==> config.mk <==
export PLATFORM = asap7
export DESIGN_NAME = fifo_route_demux
export DESIGN_NICKNAME = d
export VERILOG_FILES = /design/src/rtl/fifo_route_pkg.sv /design/src/rtl/fifo_route_mem.sv /design/src/rtl/fifo_route_demux.sv
export SDC_FILE = /design/constraint.sdc
export NUM_CORES = 1
export LEC_CHECK = 0
export ABC_AREA = 1
export BUFFER_PORTS_ARGS = -buffer_cell BUFx4_ASAP7_75t_R
export CAP_MARGIN = 40
export CORE_ASPECT_RATIO = 0.6
export CORE_MARGIN = 2
export CORE_UTILIZATION = 64
export CORNER = BC
export DETAILED_ROUTE_END_ITERATION = 16
export PLACE_DENSITY = 0.87
export SETUP_SLACK_MARGIN = 50.0
export SKIP_CTS_REPAIR_TIMING = 1
export SLEW_MARGIN = 0
export SYNTH_ARGS = -nofsm -noshare
export SYNTH_HDL_FRONTEND = slang
export SYNTH_SLANG_ARGS = --single-unit
==> constraint.sdc <==
# times in ps, capacitances in fF
create_clock -name inClock -period 691 [get_ports inClock]
set_input_delay 138.2 -clock inClock [delete_from_list [all_inputs] [get_ports inClock]]
set_output_delay 138.2 -clock inClock [all_outputs]
set_load 0.5 [all_outputs]
==> src/rtl/fifo_route_pkg.sv <==
// Shared constants, symbol type and width helper for the FIFO route/demux path.
package fifo_route_pkg;

  localparam int unsigned FR_DATA_W = 4;
  localparam int unsigned FR_DEPTH  = 16;
  localparam int unsigned FR_NUM_CH = 4;

  // One buffered symbol at the default width (a Zigbee nibble).
  typedef logic [FR_DATA_W-1:0] fr_symbol_t;

  // $clog2 with a floor of 1 so that derived vector widths are never zero.
  function automatic int unsigned fr_clog2(input int unsigned value);
    int unsigned width;
    width = int'($clog2(value));
    return (width < 1) ? 1 : width;
  endfunction

endpackage

==> src/rtl/fifo_route_mem.sv <==
// Synchronous FIFO storage: array, wrapping pointers, occupancy level, full/empty
// and a sticky overflow flag. The storage array is deliberately not reset.
module fifo_route_mem
  import fifo_route_pkg::*;
#(
  parameter int unsigned DataW = FR_DATA_W,
  parameter int unsigned Depth = FR_DEPTH,
  parameter int unsigned LvlW  = fr_clog2(FR_DEPTH + 1)
) (
  input  logic             clk_i,
  input  logic             rst_ni,
  input  logic             wr_en_i,
  input  logic [DataW-1:0] wdata_i,
  input  logic             pop_i,
  output logic [DataW-1:0] rdata_o,
  output logic             full_o,
  output logic             empty_o,
  output logic [LvlW-1:0]  level_o,
  output logic             overflow_o
);

  localparam int unsigned PtrW = fr_clog2(Depth);

  logic [DataW-1:0] mem_q [Depth];
  logic [PtrW-1:0]  wr_ptr_q, wr_ptr_d;
  logic [PtrW-1:0]  rd_ptr_q, rd_ptr_d;
  logic [LvlW-1:0]  level_q, level_d;
  logic             overflow_q, overflow_d;
  logic             wr_fire, rd_fire;

  assign full_o     = (level_q == LvlW'(Depth));
  assign empty_o    = (level_q == '0);
  assign level_o    = level_q;
  assign overflow_o = overflow_q;
  assign rdata_o    = mem_q[rd_ptr_q];

  // A write while full is refused even if a pop frees a slot in the same cycle.
  assign wr_fire = wr_en_i & ~full_o;
  assign rd_fire = pop_i & ~empty_o;

  // Next-state for pointers, level and overflow; pointers wrap naturally (Depth is 2^n).
  always_comb begin
    wr_ptr_d   = wr_ptr_q;
    rd_ptr_d   = rd_ptr_q;
    level_d    = level_q;
    overflow_d = overflow_q;
    if (wr_fire) wr_ptr_d = wr_ptr_q + 1'b1;
    if (rd_fire) rd_ptr_d = rd_ptr_q + 1'b1;
    if (wr_en_i && full_o) overflow_d = 1'b1;
    case ({wr_fire, rd_fire})
      2'b10:   level_d = level_q + 1'b1;
      2'b01:   level_d = level_q - 1'b1;
      default: level_d = level_q;
    endcase
  end

  // Control state registers.
  always_ff @(posedge clk_i or negedge rst_ni) begin
    if (!rst_ni) begin
      wr_ptr_q   <= '0;
      rd_ptr_q   <= '0;
      level_q    <= '0;
      overflow_q <= 1'b0;
    end else begin
      wr_ptr_q   <= wr_ptr_d;
      rd_ptr_q   <= rd_ptr_d;
      level_q    <= level_d;
      overflow_q <= overflow_d;
    end
  end

  // Storage write port; contents survive reset.
  always_ff @(posedge clk_i) begin
    if (wr_fire) mem_q[wr_ptr_q] <= wdata_i;
  end

endmodule

==> src/rtl/fifo_route_demux.sv <==
// FIFO + demux: buffers symbols and dispatches each popped symbol to the channel
// named by the active-select register, into a per-channel valid/ready holding stage.
// Optional build macro FIFO_ROUTE_RR_EN adds inRoundRobin (select auto-advance).
module fifo_route_demux
  import fifo_route_pkg::*;
#(
  parameter int unsigned DATA_W = FR_DATA_W,
  parameter int unsigned DEPTH  = FR_DEPTH,
  parameter int unsigned NUM_CH = FR_NUM_CH,
  parameter int unsigned SEL_W  = fr_clog2(NUM_CH),
  parameter int unsigned LVL_W  = fr_clog2(DEPTH + 1)
) (
  input  logic                     inClock,
  input  logic                     inReset,
  input  logic [DATA_W-1:0]        inData,
  input  logic                     inWriteEnable,
  output logic                     outFull,
  output logic                     outEmpty,
  output logic [LVL_W-1:0]         outLevel,
  output logic                     outOverflow,
  input  logic [SEL_W-1:0]         inSel,
  input  logic                     inSelLoad,
`ifdef FIFO_ROUTE_RR_EN
  input  logic                     inRoundRobin,
`endif
  output logic                     outSelError,
  input  logic [NUM_CH-1:0]        inReadEnable,
  output logic [NUM_CH-1:0]        outValid,
  output logic [NUM_CH*DATA_W-1:0] outData
);

  logic [DATA_W-1:0]             head;
  logic                          fifo_empty;
  logic                          pop;
  logic                          sel_error;
  logic [SEL_W-1:0]              sel_q, sel_d;
  logic [NUM_CH-1:0]             sel_oh;
  logic [NUM_CH-1:0]             load_oh;
  logic [NUM_CH-1:0]             valid_q, valid_d;
  logic [NUM_CH-1:0][DATA_W-1:0] data_q, data_d;

  fifo_route_mem #(
    .DataW (DATA_W),
    .Depth (DEPTH),
    .LvlW  (LVL_W)
  ) u_mem (
    .clk_i      (inClock),
    .rst_ni     (inReset),
    .wr_en_i    (inWriteEnable),
    .wdata_i    (inData),
    .pop_i      (pop),
    .rdata_o    (head),
    .full_o     (outFull),
    .empty_o    (fifo_empty),
    .level_o    (outLevel),
    .overflow_o (outOverflow)
  );

  // Out-of-range select only exists when NUM_CH is not a power of two.
  if ((1 << SEL_W) > NUM_CH) begin : g_sel_range
    localparam logic [SEL_W-1:0] NumChSel = SEL_W'(NUM_CH);
    assign sel_error = (sel_q >= NumChSel);
  end else begin : g_sel_full
    assign sel_error = 1'b0;
  end

  // An out-of-range select shifts the one-hot to zero, so it can never load a channel.
  assign sel_oh  = NUM_CH'(1'b1) << sel_q;
  assign pop     = ~fifo_empty & ~sel_error & (|(sel_oh & (~valid_q | inReadEnable)));
  assign load_oh = pop ? sel_oh : '0;

  assign outEmpty    = fifo_empty;
  assign outSelError = sel_error;
  assign outValid    = valid_q;
  assign outData     = data_q;

`ifdef FIFO_ROUTE_RR_EN
  localparam logic [SEL_W-1:0] SelLast = SEL_W'(NUM_CH - 1);
`endif

  // Active select: explicit load wins; optional round-robin advance after each pop.
  always_comb begin
    sel_d = sel_q;
    if (inSelLoad) begin
      sel_d = inSel;
    end
`ifdef FIFO_ROUTE_RR_EN
    else if (inRoundRobin && pop) begin
      sel_d = (sel_q == SelLast) ? '0 : sel_q + 1'b1;
    end
`endif
  end

  // Holding stages: a load takes priority over a consume in the same cycle.
  always_comb begin
    valid_d = valid_q;
    data_d  = data_q;
    for (int unsigned c = 0; c < NUM_CH; c++) begin
      if (load_oh[c]) begin
        valid_d[c] = 1'b1;
        data_d[c]  = head;
      end else if (inReadEnable[c]) begin
        valid_d[c] = 1'b0;
      end
    end
  end

  // Select and holding-stage registers.
  always_ff @(posedge inClock or negedge inReset) begin
    if (!inReset) begin
      sel_q   <= '0;
      valid_q <= '0;
      data_q  <= '0;
    end else begin
      sel_q   <= sel_d;
      valid_q <= valid_d;
      data_q  <= data_d;
    end
  end

endmodule

Word-level counts from Yosys, hierarchy flattened
Memory sizes are Yosys's and may differ from the RTL's.
Index checks and enable logic that the tools add are counted.
{"block": "totals", "output_inout_bits": 29, "ramBits": 64, "input_bits": 14, "register_bits": 36, "mem_count": 1}
{"memory": "u_mem.mem_q", "depth": 16, "width": 4, "rd": 1, "rd_clocked_by_memory_dff": 0, "write_ports": 1, "line_no": "fifo_route_mem.sv:24", "source": "logic [DataW-1:0] mem_q [Depth];"}
{"block": "classes", "reduce_logical": 8, "shift": 1, "add_sub_neg": 4, "n_mux": 12, "bitwise_logic": 8, "eq_ne": 3}
{"op": "2-to-1 mux 1 bit", "count": 10}
{"op": "case mux 5 bit (2 select lines)", "count": 1}
{"op": "nonzero test 2 bit", "count": 5}
{"op": "adder 4 x 1 -> 4 bit, second input constant", "count": 2}
{"op": "adder 5 x 1 -> 5 bit, second input constant", "count": 1}
{"op": "== test 5 bit, second input constant", "count": 1}
{"op": "zero test 5 bit", "count": 1}
{"op": "subtractor 5 x 1 -> 5 bit, second input constant", "count": 1}
{"op": "AND 4 bit", "count": 1}
{"op": "2-to-1 mux 4 bit", "count": 1}
{"op": "inverter 4 bit", "count": 1}
{"op": "bitwise OR 4 bit", "count": 1}
{"op": "OR reduction 4 bit", "count": 1}
{"op": "left shift 1 x 2 -> 4 bit, first input constant", "count": 1}
{"op": "AND 1 bit", "count": 3}
{"op": "== test 2 x 1 -> 1 bit, second input constant", "count": 1}
{"op": "== test 2 bit, second input constant", "count": 1}
{"op": "inverter 1 bit", "count": 2}
{"op": "logical AND 1 bit", "count": 1}

Logic depth before layout (Yosys ltp)
Gate-level depths: netlist (run 1).
{"block": "depth", "word_depth": 8, "ltp_mapped": 15, "mapped_depth_nobuf": 14}

By module
A second synthesis (run 1) with hierarchy kept.
{"block": "hier_totals", "cells_unflattened": 561, "area_unflattened_um2": 78.586}
{"module": "fifo_route_mem", "n_inst": 1, "cells_each": 426, "area_each_um2": 58.889, "seq_area_each_um2": 23.970}
{"module": "fifo_route_demux", "n_inst": 1, "cells_each": 135, "area_each_um2": 19.698, "seq_area_each_um2": 8.340}

Worst setup path before layout (run 1)
OpenSTA, ideal clock, no wires.
{"block": "synth_timing", "path_kind": "input -> register", "start": "input port inWriteEnable", "end": "register u_mem.level_q[3], in the netlist u_mem.level_o[3]", "arrival_time_ps": 376.7, "path_buffers": 0, "path_slack_ps": 299.3, "required_ps": 676.0, "stages": 12, "cell_sequence": "INVx1 AOI21x1 INVx1 NAND2x2 INVx1 FAx1 INVx1 FAx1 XOR2x2 AND3x1 NOR2x1 NAND2x1"}
{"block": "synth_via", "elab_chain_len": 3}
{"item": "from (decl)", "line_no": "fifo_route_demux.sv:16", "source": "input logic inWriteEnable,"}
{"item": "AND 1 bit (*)", "line_no": "fifo_route_mem.sv:38", "source": "assign wr_fire = wr_en_i & ~full_o;"}
{"item": "== test 2 x 1 -> 1 bit / == test 2 bit (equally long branches)", "line_no": "fifo_route_mem.sv:50", "source": "case ({wr_fire, rd_fire})"}
{"item": "case mux 5 bit (2 select lines) / nonzero test 2 bit (equally long branches)"}
{"item": "to (signal assigned)", "line_no": "fifo_route_mem.sv:67", "source": "level_q <= level_d;"}
{"item": "to (decl)", "line_no": "fifo_route_mem.sv:27", "source": "logic [LvlW-1:0] level_q, level_d;"}
Mark *: on every way between the ends. The rest lies on a longest branch, timed or not.
A chain may end at the register's enable or synchronous reset.

Final worst setup path (run 1)
Same ends and word-level chain as after synthesis.

==> key figures, run 1 <==
Status
  – Status: finished clean

Clock tree
  – Root Buffer: BUFx4
  – TritonCTS Sinks: 100
  – H-tree depth: 3
  – Worst-Skew Late Latency: approximately 50 ps
  – TritonCTS clock tree: done
  – Longest Clk Path Bufs: 2
  – Clock transition at path regs: 23 ps
  – CTS Buf Count: 9

Timing
  – WHS: 35.8 ps
  – Worst Max-Slew Pin Slew: between 100 and 150 ps
  – RSZ-0062 raised after global routing: no
  – Final Hold Vio Count: 0
  – Worst clock skew: 4.30 ps
  – Final setup TNS: 0 ps
  – Final setup viols: 0
  – Tcrit/Tclk final: approximately 54%
  – Final period demand of the worst path: between 300 and 400 ps
  – Relative slew slack: 55.3%
  – Final slew viol count: 0
  – Fmax: 2660 MHz

Layout
  – Non-filler instance count after layout: 680
  – Share of cells above drive strength 1: around 16%
  – FF+latch area: 32.3 sq um
  – Ant. Diodes: 0
  – Final instance area: about 84 sq um
  – Fillers: 581
  – Post-layout util: between 70% and 80%
  – Area Overhead vs Synth: 11.4%
  – Fin nets: about 630
  – Multi-input logic area: roughly 39 sq um

Detailed routing
  – Iteration-0 DRC Markers: 89
  – Post-Route WL: around 1400 microns
  – Wl on M2: 564 microns
  – WL M3: ~650 microns
  – Per-cell routed wire length: ~2.1 microns
  – Via count: between 4,000 and 5,000
  – DRC viols: 0
  – Routed vias/inst: 7.33
  – M4 routed WL: 181 microns
  – Antenna viol nets, final: 0
  – Drt pass-1 iters: 3

Floorplan
  – Total core area: 113 sq um
  – I/O pins: 43
  – Die width: approximately 18 microns
  – Rows: 30
  – Die footprint: 223 sq um
  – Initial Utilization: roughly 67%
  – Die Y: ~12 microns

Logic synthesis
  – Synth Flop Type: DFFHQNx1
  – Synth warnings: 1
  – Area fraction of the dominant cell type after synthesis: between 20% and 30%
  – Ys async rst share: roughly 36%
  – Synth Area per Inst: between 0.1 and 0.15 sq um
  – Netlist cell types: 30
  – FF+latch count, synth: 100
  – Ranking of synthesized cells by area: DFFHQNx1, DFFASRHQNx1, AOI21x1
  – Syn Inst Count: 548
  – Synth area leader: DFFHQNx1
  – Register area share after synthesis: a little over two fifths
  – Synthesized area: 75.4 sq um

Power and ir drop
  – Pwr/cell area: 14,500 mW/mm^2
  – Leakage Power: 42.9 nW
  – VDD IR max: 3.68 mV

Setup path
  – R2r startpoint: sel_q[0]$_DFFE_PN0P_
  – CP Capture Type: register
  – R2R depth: 15
  – Critical path capture point: u_mem.level_o[3]$_DFFE_PN0P_
  – FF-to-FF setup slack: about 330 ps
  – Worst EP required: 728 ps
  – Arr. time, crit path: a little over 400 ps
  – Crit path max fanout: 10
  – Critical path class: in2reg
  – Startpoint types: input pin
  – R2r endpoint: u_mem.level_o[3]$_DFFE_PN0P_
  – Critical path origin: inWriteEnable

GRT
  – Total GRT Usage: under 10%
  – First-pass GRT wire length: ~2300 microns
  – Pin count of the biggest net entering global routing: 37
  – Number of global-route vias before repair: roughly 4,500
  – Congestion Overflow GR: 0

Place
  – Placed insts: between 600 and 700
  – Port buffer count: between 40 and 50
  – Routability cong.: 0.567
  – Dpl cell area: between 80 and 90 sq um
  – Post-DP HPWL: roughly 1100 microns

Min path
  – Worst min path class: reg2reg

Run
  – Max_cap viols: 0
## critical path: stages
cell,delay [ps]
BUFx4,15
INVx1,7
AOI21x1,33
INVx1,34
NAND2x2,30
INVx1,22
FAx1,21
INVx1,18
FAx1,22
XOR2x2,32
AND3x1,20
NOR2x1,9
NAND2x1,8
## flip-flops by register name, indices dropped and copies added (netlist names)
| name | cells |
|---|---|
| u_mem.level_o | 5 |
| outValid | 4 |
| u_mem.wr_ptr_q | 4 |
| u_mem.rd_ptr_q | 4 |
| sel_q | 2 |
| outData | 16 |
| u_mem.mem_q | 64 |
| u_mem.overflow_o | 1 |
## cells by family (layout without fill, tap and decap cells)
group,after synthesis,after routing,share of synthesized area [%]
AND/OR/NAND/NOR,190,190,23.3
adder cells (fa/ha/maj),2,2,0.542
flip-flops,100,100,42.9
other,2,37,0.116
XOR/XNOR,8,8,1.72
buffers and inverters,74,111,5.47
AO/OA/AOI/OAI,172,172,25.9
## layout make-up
| cell class | count | area share [%] |
|---|---|---|
| timing repair buffer | 43 | 5.40 |
| clock buffer | 14 | 2.47 |
| tap | 60 | 2.08 |
| inverter | 52 | 2.83 |
| clock inverter | 2 | 0.504 |
| multi-input combinational | 372 | 46.3 |
| tie | 37 | 1.93 |
| sequential | 100 | 38.5 |
## cells in the mapped netlist, types with 4 or more instances
| cell | instances |
|---|---|
| OAI21x1 | 43 |
| NAND2x1 | 60 |
| DFFHQNx1 | 64 |
| AOI21x1 | 82 |
| NAND3x1 | 4 |
| AO21x1 | 28 |
| BUFx2 | 20 |
| OA21x2 | 11 |
| NAND2x2 | 6 |
| NOR2x1 | 98 |
| AND3x1 | 6 |
| XOR2x2 | 7 |
| AND2x2 | 7 |
| DFFASRHQNx1 | 36 |
| INVx1 | 49 |
## worst min-delay path by stage
stage	from	endpoint	depth (start not counted)
finish	u_mem.mem_q[8][0]$_DFFE_PP_	u_mem.mem_q[8][0]$_DFFE_PP_	1
floorplan	u_mem.mem_q[12][0]$_DFFE_PP_	u_mem.mem_q[12][0]$_DFFE_PP_	1
global placement	u_mem.mem_q[12][3]$_DFFE_PP_	u_mem.mem_q[12][3]$_DFFE_PP_	1
detailed placement	u_mem.mem_q[12][0]$_DFFE_PP_	u_mem.mem_q[12][0]$_DFFE_PP_	1
CTS	u_mem.mem_q[12][0]$_DFFE_PP_	u_mem.mem_q[12][0]$_DFFE_PP_	1
global route	u_mem.mem_q[8][2]$_DFFE_PP_	u_mem.mem_q[8][2]$_DFFE_PP_	1
## stage by stage
step | total power [mW] | worst slack [ps]
floorplan | 0.953 | 299
global placement | 1.06 | 254
detailed placement | 1.07 | 263
CTS | 1.22 | 316
global route | 1.26 | 307
finish | 1.22 | 315
## layout by cell type (no fill, tap or decap), types with 3 or more instances in the layout
cell	synthesis	routed
NAND2x2	6	6
XOR2x2	7	7
AOI221x1	3	3
OAI22x1	3	3
AOI21x1	82	82
INVx1	49	49
BUFx4	0	50
OA21x2	11	11
AND3x1	6	6
AND2x2	7	7
DFFHQNx1	64	64
NAND3x1	4	4
DFFASRHQNx1	36	36
NAND2x1	60	60
NOR2x1	98	98
TIEHIx1	1	36
AO21x1	28	28
OAI21x1	43	43
## report_power, final
part	internal, mW	switching, mW
Clock	0.0802	0.0767
Sequential	0.396	0.104
Combinational	0.248	0.316
## per-layer routing
metal  vias up  part of all wire, %  global-route usage, %
M7           -                    0                      0
M6           0                    0                      0
M5           0                  2.0                   1.78
M4          38                   13                   2.59
M3         325                   46                   14.6
M2        2762                   40                   20.6
M1        1859                    -                      -
Power figures use the tool's default switching activity.
==> run 2, diff against run 1 <==
- CORE_UTILIZATION: 64 -> 55
- PLACE_DENSITY: 0.87 -> 0.8
- clock period: 691 -> 332 ps (I/O delays scaled with it)
==> run 2 against run 1 <==
Effect of this change:
- clock power increased by 95%
- worst hold slack got worse by 13 ps
- clock skew decreased by 0.33 ps
- first-iteration DRC count decreased by 2.2%
- critical path type is now reg2reg
- critical endpoint unchanged
==> key figures, run 2 (synthesis results as in run 1) <==
GRT
  – Pin count of the biggest net entering global routing: 37
  – Total GRT Usage: approximately 7.2%
  – First-pass GRT wire length: 2310 microns
  – Congestion Overflow GR: 0
  – Number of global-route vias before repair: about 4,600

Timing
  – Final Hold Vio Count: 0
  – Final period demand of the worst path: just under 300 ps
  – Final slew viol count: 0
  – Relative slew slack: roughly three fifths
  – RSZ-0062 raised after global routing: yes
  – Final setup TNS: 0 ps
  – Worst Max-Slew Pin Slew: between 100 and 150 ps
  – Worst clock skew: about 4.0 ps
  – Final setup viols: 0
  – Tcrit/Tclk final: 87.7%
  – Fmax: roughly 3400 MHz
  – WHS: ~23 ps

Power and ir drop
  – Overall Power: 2.54 mW
  – Pwr/cell area: slightly below 30,000 mW/mm^2
  – VDD IR max: 7.31 mV
  – Leakage Power: around 44 nW

Clock tree
  – Worst-Skew Late Latency: 50 ps
  – Longest Clk Path Bufs: 2
  – CTS Buf Count: 9
  – Root Buffer: BUFx4
  – TritonCTS clock tree: done
  – TritonCTS Sinks: 100
  – Clock transition at path regs: roughly 23 ps
  – H-tree depth: 3

Setup path
  – Largest stage delay on the critical path: around 58 ps
  – Critical path class: reg2reg
  – Crit path max fanout: 5
  – Crit path max-delay cell type: DFFASRHQNx1
  – Startpoint types: register
  – Arr. time, crit path: roughly 330 ps
  – Worst EP required: between 300 and 400 ps
  – CP Cell Sequence: BUFx3 > NAND2x2 > NOR2x1 > NOR2x1 > AOI21x1 > NAND2x2 > INVx3 > FAx1 > INVx1 > FAx1 > XOR2x2 > AND3x1 > NOR2x1 > NAND2x1
  – CP Capture Type: register
  – CP dominant cell by count: NOR2x1

Place
  – Post-DP HPWL: 1120 microns
  – Routability cong.: 0.557
  – Port buffer count: 41

Floorplan
  – Initial Utilization: between 50 and 60%
  – I/O pins: between 40 and 50
  – Die Y: ~13 microns
  – Total core area: roughly 130 sq um
  – Rows: 32
  – Die footprint: around 250 sq um
  – Die width: around 19 microns

Detailed routing
  – Routed vias/inst: 7.09
  – Wl on M2: 623 microns
  – Antenna viol nets, final: 0
  – Post-Route WL: approximately 1500 microns
  – Per-cell routed wire length: 2.10 microns
  – Drt pass-1 iters: 3
  – DRC viols: 0
  – M4 routed WL: around 160 microns
  – Via count: between 4,000 and 5,000
  – WL M3: roughly 650 microns
  – Iteration-0 DRC Markers: a little under 90

Layout
  – Ant. Diodes: 0
  – Most frequent cells in the layout: NOR2x1, AOI21x1, DFFHQNx1
  – Area Overhead vs Synth: 12.8%
  – Most common cell after layout, fill and taps aside: NOR2x1
  – Most flops, register: u_mem.mem_q
  – Fin nets: 646
  – Largest register FFs: 64
  – Share of cells above drive strength 1: a little under a fifth

Run
  – Max_cap viols: 0

Min path
  – Worst min path class: in2async

Status
  – Status: finished clean
run 2: changes by cell type in the layout (fill, tap and decap cells not counted):
cell	previous run	this run
BUFx3	1	17
INVx1	49	46
CKINVDCx5p33	1	0
BUFx10	1	0
BUFx12	0	2
INVx5	1	0
BUFx4f	1	0
NAND2x2	6	9
NAND2x1	60	57
INVx3	0	3
BUFx6f	1	0
INVx2	1	4
BUFx24	2	1
run 2: layout make-up:
class	count	area, sq um
Timing Repair Buffer	58	5.67
Multi-Input combinational cell	372	39.0
Clock buffer	13	1.90
Sequential cell	100	32.3
Tie cell	37	1.62
Tap cell	64	1.87
Inverter	52	2.43
Clock inverter	3	0.204
Fill cell	644	44.7
run 2: per-stage QoR:
stage	utilization [%]	worst slack, ps	cells	instance area (sq um)
floorplan	-	25.6	583	77.0
global placement	63.1	34.4	673	81.9
detailed placement	63.1	28.0	673	81.9
CTS	64.7	25.1	689	84.0
global route	65.6	33.3	699	85.0
finish	65.6	40.8	699	85.0
run 2: path summary, 6_finish.rpt:
| kind | slack [ps] | startpoint | end | depth (start not counted) |
|---|---|---|---|---|
| min reg2reg | 35 | u_mem.mem_q[12][3]$_DFFE_PP_ | u_mem.mem_q[12][3]$_DFFE_PP_ | 1 |
| min | 23 | inReset | u_mem.level_o[1]$_DFFE_PN0P_ | 1 |
| min in group inClock | 33 | inSel[0] | sel_q[0]$_DFFE_PN0P_ | 2 |
| max reg2reg | 41 | sel_q[0]$_DFFE_PN0P_ | u_mem.level_o[3]$_DFFE_PN0P_ | 14 |
| max in group asynchronous | 284 | inReset | outData[5]$_DFFE_PN0P_ | 1 |
| max | 41 | sel_q[0]$_DFFE_PN0P_ | u_mem.level_o[3]$_DFFE_PN0P_ | 14 |
run 2: where the power goes:
part           internal [mW]  total, mW  switching [mW]
clock network          0.153      0.306           0.153
logic                  0.524       1.21           0.681
registers              0.824       1.03           0.202
total                   1.50       2.54            1.04
run 2: critical path: cells and delay by family (launching register included):
family,cells,cell delay (ps)
flops,1,58
xor+xnor,1,32
compound gates,1,15
simple gates,7,83
buf+inv,3,48
fa+ha+maj,2,39
run 2: routing by layer:
layer / up-vias / track usage (%) / part of all wire (%)
M3: 275 / 13.2 / 45
M5: 0 / 1.46 / 2.3
M1: 1890 / - / -
M6: 0 / 0 / 0
M7: - / 0 / 0
M4: 36 / 1.98 / 11
M2: 2756 / 18.5 / 43
==> run 3, diff against run 2 <==
- CAP_MARGIN: 40 -> 0
- CORE_UTILIZATION: 55 -> 60
- CTS_CLUSTER_SIZE: not set -> 24
- PLACE_DENSITY: 0.8 -> 0.82
- clock period: 332 -> 320 ps (I/O delays scaled with it)
==> run 3 against run 2 <==
Effect of this change:
- die area shrank 6.2%
- sequential power about the same
- non-clock buffer count is 2 higher
- worst hold slack got worse by 3.3 ps
- register-to-register slack worse by 12 ps
- setup slack got worse by 12 ps
- core utilization up 4.9 points
- combinational power increased by 4%
- sequential share of layout area about the same
- global-route usage is 0.45 points higher
==> key figures, run 3 (synthesis results as in run 1) <==
Timing
  – Final Hold Vio Count: 0
  – Worst Max-Slew Pin Slew: between 100 and 150 ps
  – Relative slew slack: around three fifths
  – Final setup viols: 0
  – Tcrit/Tclk final: 90.9%
  – RSZ-0062 raised after global routing: yes
  – Final slew viol count: 0
  – Final period demand of the worst path: about 290 ps
  – Fmax: about 3400 MHz
  – Final setup TNS: 0 ps
  – Worst clock skew: 3.87 ps

Detailed routing
  – WL M3: between 600 and 700 microns
  – Routed vias/inst: 7.04
  – Iteration-0 DRC Markers: 68
  – Antenna viol nets, final: 0
  – Drt pass-1 iters: 4
  – Wl on M2: around 600 microns
  – Via count: approximately 4,900
  – Per-cell routed wire length: ~2.1 microns
  – Post-Route WL: approximately 1500 microns
  – DRC viols: 0
  – M4 routed WL: roughly 160 microns

Setup path
  – Largest stage delay on the critical path: slightly above 60 ps
  – Worst EP required: between 300 and 400 ps
  – Arr. time, crit path: between 300 and 400 ps
  – CP Cell Sequence: BUFx3 > NAND2x2 > NOR2x1 > NOR2x1 > AOI21x1 > NAND2x2 > INVx3 > FAx1 > INVx1 > FAx1 > XOR2x2 > AND3x1 > NOR2x1 > NAND2x1
  – CP Capture Type: register
  – Critical path origin: sel_q[0]$_DFFE_PN0P_
  – CP dominant cell by count: NOR2x1
  – Crit path max-delay cell type: DFFASRHQNx1
  – R2r startpoint: sel_q[0]$_DFFE_PN0P_
  – Crit path max fanout: 6
  – Startpoint types: register
  – Critical path class: reg2reg

Power and ir drop
  – Psw: 1.09 mW
  – Sequential power share: between 40% and 50%
  – Switch share: between 40% and 50%
  – Leakage Power: between 40 and 50 nW
  – Gate power share: between 40 and 50%
  – Pint: 1.54 mW
  – VDD IR max: 6.96 mV
  – Pwr/cell area: 30,800 mW/mm^2
  – Clock share of power: a little under an eighth

Clock tree
  – Clock transition at path regs: approximately 23 ps
  – Root Buffer: BUFx4
  – H-tree depth: 3
  – TritonCTS clock tree: done
  – Worst-Skew Late Latency: between 50 and 60 ps
  – CTS Buf Count: 9
  – Longest Clk Path Bufs: 2
  – TritonCTS Sinks: 100

GRT
  – Number of global-route vias before repair: around 4,400
  – Congestion Overflow GR: 0
  – Pin count of the biggest net entering global routing: 37
  – First-pass GRT wire length: 2340 microns
  – Total GRT Usage: under 10%

Layout
  – Ant. Diodes: 0
  – Fillers: roughly 600
  – Most frequent cells in the layout: NOR2x1, AOI21x1, DFFHQNx1
  – Most common cell after layout, fill and taps aside: NOR2x1
  – Share of cells above drive strength 1: 18.8%
  – Most flops, register: u_mem.mem_q
  – Largest register FFs: 64
  – FF+latch area: 32.3 sq um
  – Fin nets: 648
  – Multi-input logic area: a little under 40 sq um
  – Area Overhead vs Synth: 12.9%
  – Final instance area: ~85 sq um

Run
  – Max_cap viols: 0

Min path
  – Worst min path class: in2async

Floorplan
  – Rows: 31
  – Die footprint: approximately 230 sq um
  – Die width: ~18 microns
  – Initial Utilization: a little over three fifths
  – Die Y: about 13 microns
  – Total core area: around 120 sq um
  – I/O pins: 43

Place
  – Post-DP HPWL: between 1000 and 1500 microns
  – Routability cong.: about 0.55
  – Dpl cell area: around 80 sq um
  – Port buffer count: a little over 40

Status
  – Status: finished clean
run 3: changes by cell type in the layout (fill, tap and decap cells not counted), sizes merged:
cell	delta
CKINVDC	+1
BUF	+1
run 3: cell type report:
class                           instances  share of cell area, %
Tie cell                               37                   1.90
Timing Repair Buffer                   60                   6.87
Sequential cell                       100                   38.0
Inverter                               52                   2.88
Multi-Input combinational cell        372                   45.7
Clock buffer                           12                   1.87
Tap cell                               62                   2.13
Clock inverter                          4                  0.634
run 3: stage by stage:
stage	setup WS, ps	hold WS, ps	instances	utilization [%]	power (mW)
global placement	26.1	35.3	672	67.9	2.29
global route	22.4	18.4	699	70.5	2.71
floorplan	13.8	34.0	583	-	2.06
finish	29.3	19.7	699	70.5	2.62
detailed placement	21.7	35.3	672	67.9	2.32
CTS	17.2	21.6	688	69.6	2.60
run 3: power groups by stage:
stage	registers, mW	logic [mW]	clock network [mW]
2_1_floorplan	1.04	1.02	0
3_3_place_gp	1.08	1.22	0
3_5_place_dp	1.08	1.24	0
4_1_cts	1.06	1.24	0.301
5_1_grt	1.08	1.32	0.313
6_report	1.06	1.26	0.299
run 3: final timing paths:
| kind | to | slack [ps] | depth (start not counted) |
|---|---|---|---|
| setup / recovery | u_mem.level_o[3]$_DFFE_PN0P_ | 29 | 14 |
| hold / removal | u_mem.level_o[0]$_DFFE_PN0P_ | 20 | 1 |
| setup reg to reg | u_mem.level_o[3]$_DFFE_PN0P_ | 29 | 14 |
| hold reg to reg | u_mem.mem_q[12][3]$_DFFE_PP_ | 36 | 1 |
| max in group asynchronous | u_mem.rd_ptr_q[0]$_DFFE_PN0P_ | 273 | 1 |
| min in group inClock | sel_q[0]$_DFFE_PN0P_ | 29 | 2 |
run 3: layer usage:
layer / part of all wire, % / track usage (%)
M6: 0 / 0
M4: 11 / 2.30
M2: 42 / 20.3
M5: 1.8 / 1.38
M3: 46 / 13.5
M7: 0 / 0
run 3: worst max-delay path: cells and delay by family, from the launching register on:
kind	cells	cell delay, ps
buf+inv	3	47
simple gates	7	81
fa+ha+maj	2	38
xor+xnor	1	31
flops	1	62
compound gates	1	15
